$ cat src/rtl/imem_uart_loader.sv
// imem_uart_loader: 8N1 UART receiver plus packet parser that writes a length-prefixed
// big-endian program image into instruction memory, holding the CPU until it is complete.
module imem_uart_loader #(
    parameter int D_SIZE       = 32,
    parameter int AW           = 8,
    parameter int CLKS_PER_BIT = 868
) (
    input  logic              clk,
    input  logic              rst,
    input  logic              rx,
    output logic              im_we,
    output logic [AW-1:0]     im_addr,
    output logic [D_SIZE-1:0] im_wdata,
    output logic              cpu_hold,
    output logic              load_done,
    output logic              frame_err,
    output logic              overflow
);
    typedef enum logic [1:0] {R_IDLE, R_START, R_DATA, R_STOP} rx_state_t;
    typedef enum logic [2:0] {P_LEN_HI, P_LEN_LO, P_WORD, P_FIN, P_DONE} pk_state_t;

    localparam logic [15:0] HALF_END = 16'(CLKS_PER_BIT / 2 - 1);
    localparam logic [15:0] BIT_END  = 16'(CLKS_PER_BIT - 1);
    localparam logic [16:0] DEPTH    = 17'(2 ** AW);

    logic              rx_s1_q, rx_s2_q, rx_s3_q;
    rx_state_t         rs_q, rs_d;
    logic [15:0]       cnt_q, cnt_d;
    logic [2:0]        bit_q, bit_d;
    logic [7:0]        sh_q, sh_d;
    logic              bv_q, bv_d, be_q, be_d;
    logic              frame_err_q, frame_err_d;
    pk_state_t         ps_q, ps_d;
    logic [15:0]       len_q, len_d, idx_q, idx_d;
    logic [1:0]        bc_q, bc_d;
    logic [23:0]       wsh_q, wsh_d;
    logic              im_we_q, im_we_d;
    logic [AW-1:0]     im_addr_q, im_addr_d;
    logic [D_SIZE-1:0] im_wdata_q, im_wdata_d;
    logic              overflow_q, overflow_d;

    always_ff @(posedge clk or negedge rst) begin
        if (!rst) begin
            {rx_s1_q, rx_s2_q, rx_s3_q} <= 3'b111;
            rs_q        <= R_IDLE;
            cnt_q       <= '0;
            bit_q       <= '0;
            sh_q        <= '0;
            bv_q        <= 1'b0;
            be_q        <= 1'b0;
            frame_err_q <= 1'b0;
            ps_q        <= P_LEN_HI;
            len_q       <= '0;
            idx_q       <= '0;
            bc_q        <= '0;
            wsh_q       <= '0;
            im_we_q     <= 1'b0;
            im_addr_q   <= '0;
            im_wdata_q  <= '0;
            overflow_q  <= 1'b0;
        end else begin
            {rx_s1_q, rx_s2_q, rx_s3_q} <= {rx, rx_s1_q, rx_s2_q};
            rs_q        <= rs_d;
            cnt_q       <= cnt_d;
            bit_q       <= bit_d;
            sh_q        <= sh_d;
            bv_q        <= bv_d;
            be_q        <= be_d;
            frame_err_q <= frame_err_d;
            ps_q        <= ps_d;
            len_q       <= len_d;
            idx_q       <= idx_d;
            bc_q        <= bc_d;
            wsh_q       <= wsh_d;
            im_we_q     <= im_we_d;
            im_addr_q   <= im_addr_d;
            im_wdata_q  <= im_wdata_d;
            overflow_q  <= overflow_d;
        end
    end

    always_comb begin
        rs_d        = rs_q;
        cnt_d       = cnt_q + 16'd1;
        bit_d       = bit_q;
        sh_d        = sh_q;
        bv_d        = 1'b0;
        be_d        = 1'b0;
        frame_err_d = frame_err_q;
        case (rs_q)
            R_IDLE: begin
                cnt_d = '0;
                rs_d  = (rx_s3_q && !rx_s2_q) ? R_START : R_IDLE;
            end
            R_START: if (cnt_q == HALF_END) begin
                cnt_d = '0;
                bit_d = '0;
                rs_d  = rx_s2_q ? R_IDLE : R_DATA;
            end
            R_DATA: if (cnt_q == BIT_END) begin
                cnt_d = '0;
                sh_d  = {rx_s2_q, sh_q[7:1]};
                bit_d = bit_q + 3'd1;
                rs_d  = (bit_q == 3'd7) ? R_STOP : R_DATA;
            end
            R_STOP: if (cnt_q == BIT_END) begin
                rs_d        = R_IDLE;
                bv_d        = rx_s2_q;
                be_d        = !rx_s2_q;
                frame_err_d = frame_err_q | !rx_s2_q;
            end
        endcase
        // A frame error aborts any packet in flight; LEN_HI and DONE are unaffected.
        ps_d       = ps_q;
        len_d      = len_q;
        idx_d      = idx_q;
        bc_d       = bc_q;
        wsh_d      = wsh_q;
        im_we_d    = 1'b0;
        im_addr_d  = im_addr_q;
        im_wdata_d = im_wdata_q;
        overflow_d = overflow_q;
        case (ps_q)
            P_LEN_HI: if (bv_q) begin
                len_d[15:8] = sh_q;
                ps_d        = P_LEN_LO;
            end
            P_LEN_LO: if (bv_q) begin
                len_d[7:0] = sh_q;
                overflow_d = overflow_q | ({1'b0, len_q[15:8], sh_q} > DEPTH);
                idx_d      = '0;
                bc_d       = '0;
                ps_d       = ({len_q[15:8], sh_q} == 16'd0) ? P_DONE : P_WORD;
            end else if (be_q) begin
                ps_d = P_LEN_HI;
            end
            P_WORD: if (bv_q) begin
                bc_d  = bc_q + 2'd1;
                wsh_d = {wsh_q[15:0], sh_q};
                if (bc_q == 2'd3) begin
                    im_we_d    = {1'b0, idx_q} < DEPTH;
                    im_addr_d  = im_we_d ? idx_q[AW-1:0] : im_addr_q;
                    im_wdata_d = im_we_d ? D_SIZE'({wsh_q, sh_q}) : im_wdata_q;
                    idx_d      = idx_q + 16'd1;
                    ps_d       = (idx_q == len_q - 16'd1) ? P_FIN : P_WORD;
                end
            end else if (be_q) begin
                ps_d  = P_LEN_HI;
                idx_d = '0;
                bc_d  = '0;
            end
            P_FIN:   ps_d = P_DONE;
            P_DONE:  ps_d = P_DONE;
            default: ps_d = P_LEN_HI;
        endcase
    end

    always_comb begin
        im_we     = im_we_q;
        im_addr   = im_addr_q;
        im_wdata  = im_wdata_q;
        frame_err = frame_err_q;
        overflow  = overflow_q;
        load_done = ps_q == P_DONE;
        cpu_hold  = ps_q != P_DONE;
    end
endmodule

$ cat config.mk
export PLATFORM = asap7
export DESIGN_NAME = imem_uart_loader
export DESIGN_NICKNAME = d
export VERILOG_FILES = /design/src/rtl/imem_uart_loader.sv
export SDC_FILE = /design/constraint.sdc
export NUM_CORES = 1
export LEC_CHECK = 0
export BUFFER_PORTS_ARGS = -buffer_cell BUFx2_ASAP7_75t_R
export CELL_PAD_IN_SITES_DETAIL_PLACEMENT = 1
export CELL_PAD_IN_SITES_GLOBAL_PLACEMENT = 1
export CORE_MARGIN = 1.2
export CORE_UTILIZATION = 50
export CORNER = BC
export DETAILED_ROUTE_END_ITERATION = 16
export PLACE_DENSITY = 0.85
export SLEW_MARGIN = 25
export SYNTH_ARGS = -nofsm -noshare
export SYNTH_HDL_FRONTEND = slang
export SYNTH_SLANG_ARGS = --single-unit
$ cat constraint.sdc
# times in ps, capacitances in fF
create_clock -name clk -period 315 [get_ports clk]
set_input_delay 0 -clock clk [delete_from_list [all_inputs] [get_ports clk]]
set_output_delay 0 -clock clk [all_outputs]
set_load 0.5 [all_outputs]
==> results.cfg, run 1 <==
[outcome]
outcome = finished clean

[synth]
yosys_warnings = 1
synth_comb_area_leader = simple AND/OR/NAND/NOR gates
synth_cells = 680
synthAdderAreaFrac_pct = 0
synthSimpleGateAreaFrac_pct = 22.88
yosys-top-cells-count = 138 x DFFASRHQNx1, 87 x NAND2x1, 78 x INVx1
netlist.area_leader.share_pct = 51.11
async_reset_ff_share_pct = 100.0
synth.most_common_cell = DFFASRHQNx1
netlist_area_um2 = 102.4
seq_area_frac_synth_pct = 51.11
synth_compound_area_share_pct = 15.20
synth_seq_cells = 138
synth_ff_type = DFFASRHQNx1
synth_largest_area_cell = DFFASRHQNx1
syn_area_per_cell_um2 = 0.1505
netlist_top_cells_area = DFFASRHQNx1 51%, NAND2x1 7.4%, OA21x2 7.2%
synthXorXnorAreaFrac_pct = 4.259
synth_cell_types = 38

[setup_path]
crit_required_ps = 361
critPathArrivalTime_ps = 339
path_cells = INVx1, OR4x1, NOR2x1, AND2x2, BUFx6f, NAND2x1, OA21x2
startpoint_type = register
crit_path_end_kind = register
path_class = register to register
crit_slowest_cell = DFFASRHQNx1
path_max_fanout = 49
max_stage_delay_ps = 66

[timing]
finalSetupTns_ps = 0
setup-violations-final = 0
clock.fmax_mhz = 3420
worst_slack_ps = 22.57
grt_setup_unrepaired = no
tightest_slew_ps = 210.6
fin_skew_ps = 4.157
hold_viol_final = 0
period_minus_slack_ps = 292.4
maxSlewViolCount = 0
slew_headroom_pct = 34.19
fin_crit_sh_pct = 92.83

[cells_and_area]
nFillCells = 1435
drive_above_1_share_pct = 29.47
regArea_um2 = 52.31
multi_input_area_um2 = 43.33
diodes = 0
syn_to_final_growth_pct = 15.54
nNetsFinal = 863
final_cells = 976
fin_area_um2 = 118.3

[detailed_routing]
avgRoutedWirePerCell_um = 2.072
viasPerCell = 6.807
drtIter0Drc = 203
vias = 6644
routed_wl_um = 2022
detail-route-antenna-nets = 0
drc = 0
drt_pre_antenna_iters = 4

[clock_tree]
clockBufferDepth = 2
cts_post_setup_buffers_inserted = 0
htree_levels = 4
cts_buffers = 17
clkLatencyLatePin_ps = 62
cts_sinks = 138
ctsResizeCount = 0
tritoncts = built
cts-root-buf = BUFx4
path_clk_slew_ps = 11

[grt]
grt.total_usage_pct = 8.986
grt-ovfl-total = 0
grt_pass1_wl_um = 3287
grt_pass1_vias = 6498
grt_max_degree = 55

[floorplan]
initial_core_util_pct = 51.14
fp-row-count = 52
die_x_um = 16.71
io-pin-count = 48
die-area_um2 = 279.1
core_area_um2 = 200.2
die_y_um = 16.71

[power_and_ir_drop]
power_density_mw_per_mm2 = 10000
cellLeakagePower_nw = 62.94
seqPwrFrac_pct = 35.0
p_int_mw = 0.8294
switching_power_mw = 0.3536
switching_share_pct = 29.89
p_total_mw = 1.183
power_frac_comb_pct = 7.8
clkPwrFrac_pct = 57.1
worst_ir_drop_vdd_mv = 4.945

[placement]
dpl_worst_slack_ps = 48.10
gp_congestion = 0.5955
dp.cells = 934
hpwl_um = 1448
port_buffers = 47
dpl-instance-area_um2 = 112.3

[job]
cap_violations = 0

[hold_path]
min_path_type = primary input to async pin
[worst max-delay path: cells and delay by family (launching register included)]
| family | cells | cell delay, ps |
|---|---|---|
| AOI/OAI and AO/OA | 1 | 18 |
| DFF | 1 | 66 |
| and+or+nand+nor | 4 | 115 |
| buffers and inverters | 2 | 44 |
[power by group through the flow]
stage / combinational (mW) / clock, mW / sequential (mW)
2_1_floorplan: 0.0787 / 0 / 0.413
6_report: 0.0927 / 0.676 / 0.415
3_3_place_gp: 0.0851 / 0 / 0.422
3_5_place_dp: 0.0877 / 0 / 0.423
5_1_grt: 0.0988 / 0.701 / 0.416
4_1_cts: 0.0912 / 0.681 / 0.415
[logic make-up after synthesis]
family,after synthesis
xor gates and xnor gates,27
buffers and inverters,119
DFF,138
other,1
and+or+nand+nor,248
AOI/OAI and AO/OA,147
[cell usage in the layout, fill, tap and decap left out, types with 2 or more instances in the layout]
cell type and instances:
XNOR2x2 13, OAI21x1 14, OA211x2 6, AOI21x1 23, INVx3 2, AO21x1 26, BUFx12 2, BUFx3 4
TIEHIx1 138, NOR3x1 2, NAND2x1 87, INVx1 78, AND2x4 2, AND2x2 32, NOR2x1 10, INVx5 2
BUFx10 16, OR4x1 9, AND3x1 33, BUFx8 3, AO221x1 3, BUFx2 58, OR5x1 10, OA21x2 72
XNOR2x1 2, INVx4 4, AND5x1 6, OR3x1 15, AND4x1 17, OR2x2 15, XOR2x2 12, NAND3x1 2
OR4x2 3, DFFASRHQNx1 138, BUFx6f 3
[worst paths after layout]
check                           startpoint  depth (start not counted)  slack [ps]            to
worst max-delay path               ps_q[0]                          7          23  im_wdata[18]
worst min-delay path                   rst                          6           4   im_wdata[8]
worst max register to register     ps_q[0]                          7          23  im_wdata[18]
worst min register to register     rx_s1_q                          1          31       rx_s2_q
max in group asynchronous              rst                          5         205       rx_s3_q
min in group clk                        rx                          7           8       rx_s1_q
[per-stage QoR]
stage,hold WS (ps),util (%)
after floorplan,-25.79,-
after global placement,1.226,56.12
after CTS,6.289,59.08
after global routing,6.057,59.08
final,3.784,59.08
after detailed placement,1.297,56.12
[repair_timing]
item / in CTS / in global routing
hold buffers: 11 / 0
endpoints found under the hold margin: 55 / 0
endpoints found under the setup margin: 0 / 0
[flip-flops by register name (all words and copies together) (netlist names), 2 cells and up]
register / cells
im_wdata: 32
bit_q: 3
wsh_q: 24
len_q: 16
idx_q: 16
im_addr: 8
bc_q: 2
ps_q: 3
sh_q: 8
cnt_q: 16
rs_q: 2
[area by class of cell]
cell class | count | area share, %
flip-flops and latches | 138 | 44.24
multi-input cells | 422 | 36.64
tie cells | 138 | 5.104
repair buffers | 64 | 4.180
clock buffers | 23 | 3.748
inverters | 79 | 2.934
well taps | 104 | 2.564
clock inverters | 8 | 0.5918
[layer usage]
metal | wire length [um] | GRT usage [%]
M7 | 0 | 0
M6 | 0 | 0
M5 | 33 | 1.674
M4 | 138 | 2.338
M3 | 1079 | 19.90
M2 | 771 | 19.63
Power figures use the tool's default switching activity.
==> inputs of run 2 (changes only) <==
--- a/config.mk
+++ b/config.mk
@@ -13,6 +13,7 @@
 export CORNER = BC
 export DETAILED_ROUTE_END_ITERATION = 16
 export PLACE_DENSITY = 0.85
+export REMOVE_ABC_BUFFERS = 1
 export SLEW_MARGIN = 25
 export SYNTH_ARGS = -nofsm -noshare
 export SYNTH_HDL_FRONTEND = slang
==> constraint.sdc (replaced) <==
# times in ps, capacitances in fF
create_clock -name clk -period 315 [get_ports clk]
set_input_delay 15.75 -clock clk [delete_from_list [all_inputs] [get_ports clk]]
set_output_delay 15.75 -clock clk [all_outputs]
set_load 0.5 [all_outputs]
==> results.cfg, run 2 (synthesis gave the netlist of run 1 again) <==
[outcome]
outcome = finished clean

[timing]
grt_setup_unrepaired = no
fin_crit_sh_pct = 84.56
maxSlewViolCount = 0
slew_headroom_pct = 34.27
hold_viol_final = 0
tightest_slew_ps = 210.3
fin_skew_ps = 4.655
period_minus_slack_ps = 266.4
worst_slack_ps = 48.62
setup-violations-final = 0
clock.fmax_mhz = 3754
whs_ps = 4.504
finalSetupTns_ps = 0

[floorplan]
io-pin-count = 48
fp-row-count = 52
die_y_um = 16.71
die_x_um = 16.71
die-area_um2 = 279.1
core_area_um2 = 200.2
initial_core_util_pct = 51.14

[setup_path]
regToRegSetupSlack_ps = 49
rr_endpoint = idx_q[9]
startpoint_type = register
crit_path_end_kind = register
crit_path_end = idx_q[9]
rr_worst_depth = 6
rr_startpoint = bv_q
crit_path_start = bv_q
critPathArrivalTime_ps = 314
path_class = register to register
path_max_fanout = 17
crit_required_ps = 362

[detailed_routing]
drc = 0
detail-route-antenna-nets = 0
m3_wirelength_um = 1076
drtIter0Drc = 245
drt_pre_antenna_iters = 4
wl_m2_um = 716
vias = 6701
routed_wl_um = 1982
wl_m4_um = 159
viasPerCell = 6.845
avgRoutedWirePerCell_um = 2.025

[clock_tree]
clkLatencyLatePin_ps = 62
cts_post_setup_buffers_inserted = 0
cts-root-buf = BUFx4
htree_levels = 4
tritoncts = built
clockBufferDepth = 2
path_clk_slew_ps = 13
cts_buffers = 17
cts_sinks = 138

[cells_and_area]
nFillCells = 1397
fin_area_um2 = 118.6
nNetsFinal = 865
regArea_um2 = 52.31
largest_register_ffs = 32
syn_to_final_growth_pct = 15.85
multi_input_area_um2 = 43.33
most-common-layout-cells = 138 x DFFASRHQNx1, 138 x TIEHIx1, 87 x NAND2x1, 78 x INVx1, 72 x OA21x2
drive_above_1_share_pct = 29.71
diodes = 0

[job]
cap_violations = 0

[hold_path]
min_path_type = primary input to async pin

[grt]
grt_pass1_vias = 6535
grt_max_degree = 54
grt.total_usage_pct = 8.804
grt_pass1_wl_um = 3235
grt-ovfl-total = 0

[placement]
hpwl_um = 1420
port_buffers = 47
dpl-instance-area_um2 = 112.6
dpl_worst_slack_ps = 56.05
gp_congestion = 0.5675

[power_and_ir_drop]
cellLeakagePower_nw = 63.21
worst_ir_drop_vdd_mv = 3.702
power_density_mw_per_mm2 = 9830
-- run 2: changes by cell type in the layout (fill, tap and decap cells not counted) --
cell / previous run / this run
BUFx3: 4 / 6
INVx3: 2 / 3
CKINVDCx5p33: 0 / 1
INVx4: 4 / 2
BUFx6f: 3 / 4
BUFx8: 3 / 0
INVx5: 2 / 5
-- run 2: how the worst min path moves through the flow --
stage / depth (start not counted) / endpoint / start
3_5_place_dp: 1 / rx_s1_q / rx
6_report: 5 / im_wdata[29] / rst
5_1_grt: 5 / im_wdata[29] / rst
4_1_cts: 5 / im_wdata[29] / rst
2_1_floorplan: 0 / rx_s1_q / rst
3_3_place_gp: 1 / rx_s1_q / rx
-- run 2: critical path, stage by stage, from the launching register on --
cell and delay [ps]:
DFFASRHQNx1 63, INVx1 21, AND4x2 20, AO221x1 54, OR4x2 47, XOR2x2 26
AND2x2 14
-- run 2: cell type report --
| class | count | share of cell area, % |
|---|---|---|
| tie | 138 | 5.090 |
| tap | 104 | 2.557 |
| clock inverter | 11 | 1.033 |
| timing repair buffer | 66 | 4.377 |
| multi-input combinational | 422 | 36.54 |
| clock buffer | 21 | 3.357 |
| sequential | 138 | 44.12 |
| inverter | 79 | 2.926 |
-- run 2: through the flow --
| step | instances | util [%] | power, mW |
|---|---|---|---|
| 2_1_floorplan | 777 | - | 0.4873 |
| 3_3_place_gp | 937 | 56.28 | 0.5075 |
| 3_5_place_dp | 937 | 56.28 | 0.5121 |
| 4_1_cts | 979 | 59.24 | 1.173 |
| 5_1_grt | 979 | 59.24 | 1.200 |
| 6_report | 979 | 59.24 | 1.166 |
-- run 2: power by group --
group | switching (mW) | internal, mW
clock network | 0.285 | 0.373
registers | 0.0240 | 0.390
logic | 0.0575 | 0.0354
-- run 2: what timing repair did --
| item | CTS | global route |
|---|---|---|
| resized for setup | 0 | 0 |
| endpoints found under the setup margin | 0 | 0 |
| hold buffers | 10 | 0 |
| endpoints found under the hold margin | 54 | 0 |
-- run 2: routing by layer --
metal	share of wire [%]	global-route usage, %	up-vias
M7	0	0	-
M6	0	0	0
M4	8.0	2.212	37
M3	54	19.14	334
M1	-	-	2483
M5	1.5	1.934	0
M2	36	19.47	3847
==> inputs of run 3 (changes only) <==
==> constraint.sdc (replaced) <==
# times in ps, capacitances in fF
create_clock -name clk -period 269 [get_ports clk]
set_input_delay 13.45 -clock clk [delete_from_list [all_inputs] [get_ports clk]]
set_output_delay 13.45 -clock clk [all_outputs]
set_load 0.5 [all_outputs]
==> results.cfg, run 3 (synthesis gave the netlist of run 1 again) <==
[outcome]
outcome = finished clean

[grt]
grt.total_usage_pct = 8.941
grt_max_degree = 47
grt_pass1_wl_um = 3262
grt-ovfl-total = 0
grt_pass1_vias = 6496

[cells_and_area]
fin_area_um2 = 119.7
final_cells = 994
syn_to_final_growth_pct = 16.91
drive_above_1_share_pct = 30.90
most-common-layout-cells = 138 x DFFASRHQNx1, 138 x TIEHIx1, 87 x NAND2x1, 78 x INVx1, 72 x OA21x2
largest_register_ffs = 32
utilization_pct = 59.78
nNetsFinal = 880
diodes = 0

[detailed_routing]
drtIter0Drc = 149
routed_wl_um = 2007
drt_pre_antenna_iters = 4
avgRoutedWirePerCell_um = 2.019
viasPerCell = 6.911
drc = 0
detail-route-antenna-nets = 0
vias = 6870

[clock_tree]
ctsResizeCount = 0
tritoncts = built
clockBufferDepth = 2
cts_post_setup_buffers_inserted = 0
cts_buffers = 17
cts_sinks = 138
cts_hold_buf = 10
htree_levels = 4
clkLatencyLatePin_ps = 63
path_clk_slew_ps = 12
cts-root-buf = BUFx4

[hold_path]
min_path_type = primary input to async pin

[placement]
dpl-instance-area_um2 = 114.0
port_buffers = 47
gp_congestion = 0.5982
dpl_worst_slack_ps = 28.13
hpwl_um = 1414
dp.cells = 952

[timing]
worst_slack_ps = 21.01
tightest_slew_ps = 169.1
hold_viol_final = 0
fin_crit_sh_pct = 92.19
finalSetupTns_ps = 0
clock.fmax_mhz = 4032
setup-violations-final = 0
slew_headroom_pct = 47.15
maxSlewViolCount = 0
whs_ps = 7.304
period_minus_slack_ps = 248.0
grt_setup_unrepaired = no
fin_skew_ps = 5.579

[setup_path]
crit_required_ps = 316
path_class = register to register
crit_family = simple AND/OR/NAND/NOR gates
path_buf_inv = 0
regToRegSetupSlack_ps = 21
critPathArrivalTime_ps = 295
critPathMostFrequentCell = OR5x1
path_cells = OR3x2, OR5x1, OR2x6, OR5x1, XNOR2x1, AND2x4
path_max_fanout = 5
max_stage_delay_ps = 53
crit_path_end_kind = register
startpoint_type = register
crit_slowest_cell = DFFASRHQNx1

[power_and_ir_drop]
p_int_mw = 0.9525
clkPwrFrac_pct = 56.3
power_density_mw_per_mm2 = 11420
seqPwrFrac_pct = 35.1
power_frac_comb_pct = 8.7
p_total_mw = 1.367
switching_power_mw = 0.4139
cellLeakagePower_nw = 65.23
worst_ir_drop_vdd_mv = 5.712
switching_share_pct = 30.29

[floorplan]
io-pin-count = 48
fp-row-count = 52
initial_core_util_pct = 51.14
die_y_um = 16.71
die_x_um = 16.71
core_area_um2 = 200.2
die-area_um2 = 279.1

[job]
cap_violations = 0
==> run 3: changes by cell type in the layout (fill, tap and decap cells not counted) <==
cell          delta
CKINVDCx5p33     -1
BUFx8            +1
BUFx2            +1
INVx3            +3
BUFx3           +15
INVx4            -2
INVx5            -2
==> run 3: cell type report <==
| type | instances | area (um2) |
|---|---|---|
| fillers | 1386 | 80.50 |
| well taps | 104 | 3.033 |
| flip-flops and latches | 138 | 52.31 |
| clock buffers | 23 | 4.228 |
| clock inverters | 9 | 0.7436 |
| inverters | 79 | 3.470 |
| repair buffers | 81 | 6.503 |
| multi-input cells | 422 | 43.33 |
| tie cells | 138 | 6.036 |
==> run 3: power groups by stage <==
stage	logic, mW	clock network, mW	registers (mW)
finish	0.118	0.769	0.479
global route	0.126	0.803	0.481
CTS	0.117	0.776	0.479
detailed placement	0.113	0	0.489
global placement	0.111	0	0.488
floorplan	0.0796	0	0.491
==> run 3: worst paths after layout <==
check	start	end	depth (start not counted)
setup / recovery	idx_q[2]	idx_q[14]	6
hold / removal	rst	rx_s1_q	5
setup reg to reg	idx_q[2]	idx_q[14]	6
hold reg to reg	rx_s1_q	rx_s2_q	1
max in group asynchronous	rst	overflow	5
min in group clk	rx	rx_s1_q	6
==> run 3: layer usage <==
metal	track usage, %	wire (um)
M2	20.17	744
M3	19.29	1073
M4	2.171	158
M5	1.833	31
M6	0	0
M7	0	0
==> run 3: worst min-delay path: stages <==
cell and delay (ps):
BUFx2 10, BUFx2 12, BUFx2 12, BUFx3 17
BUFx2 22
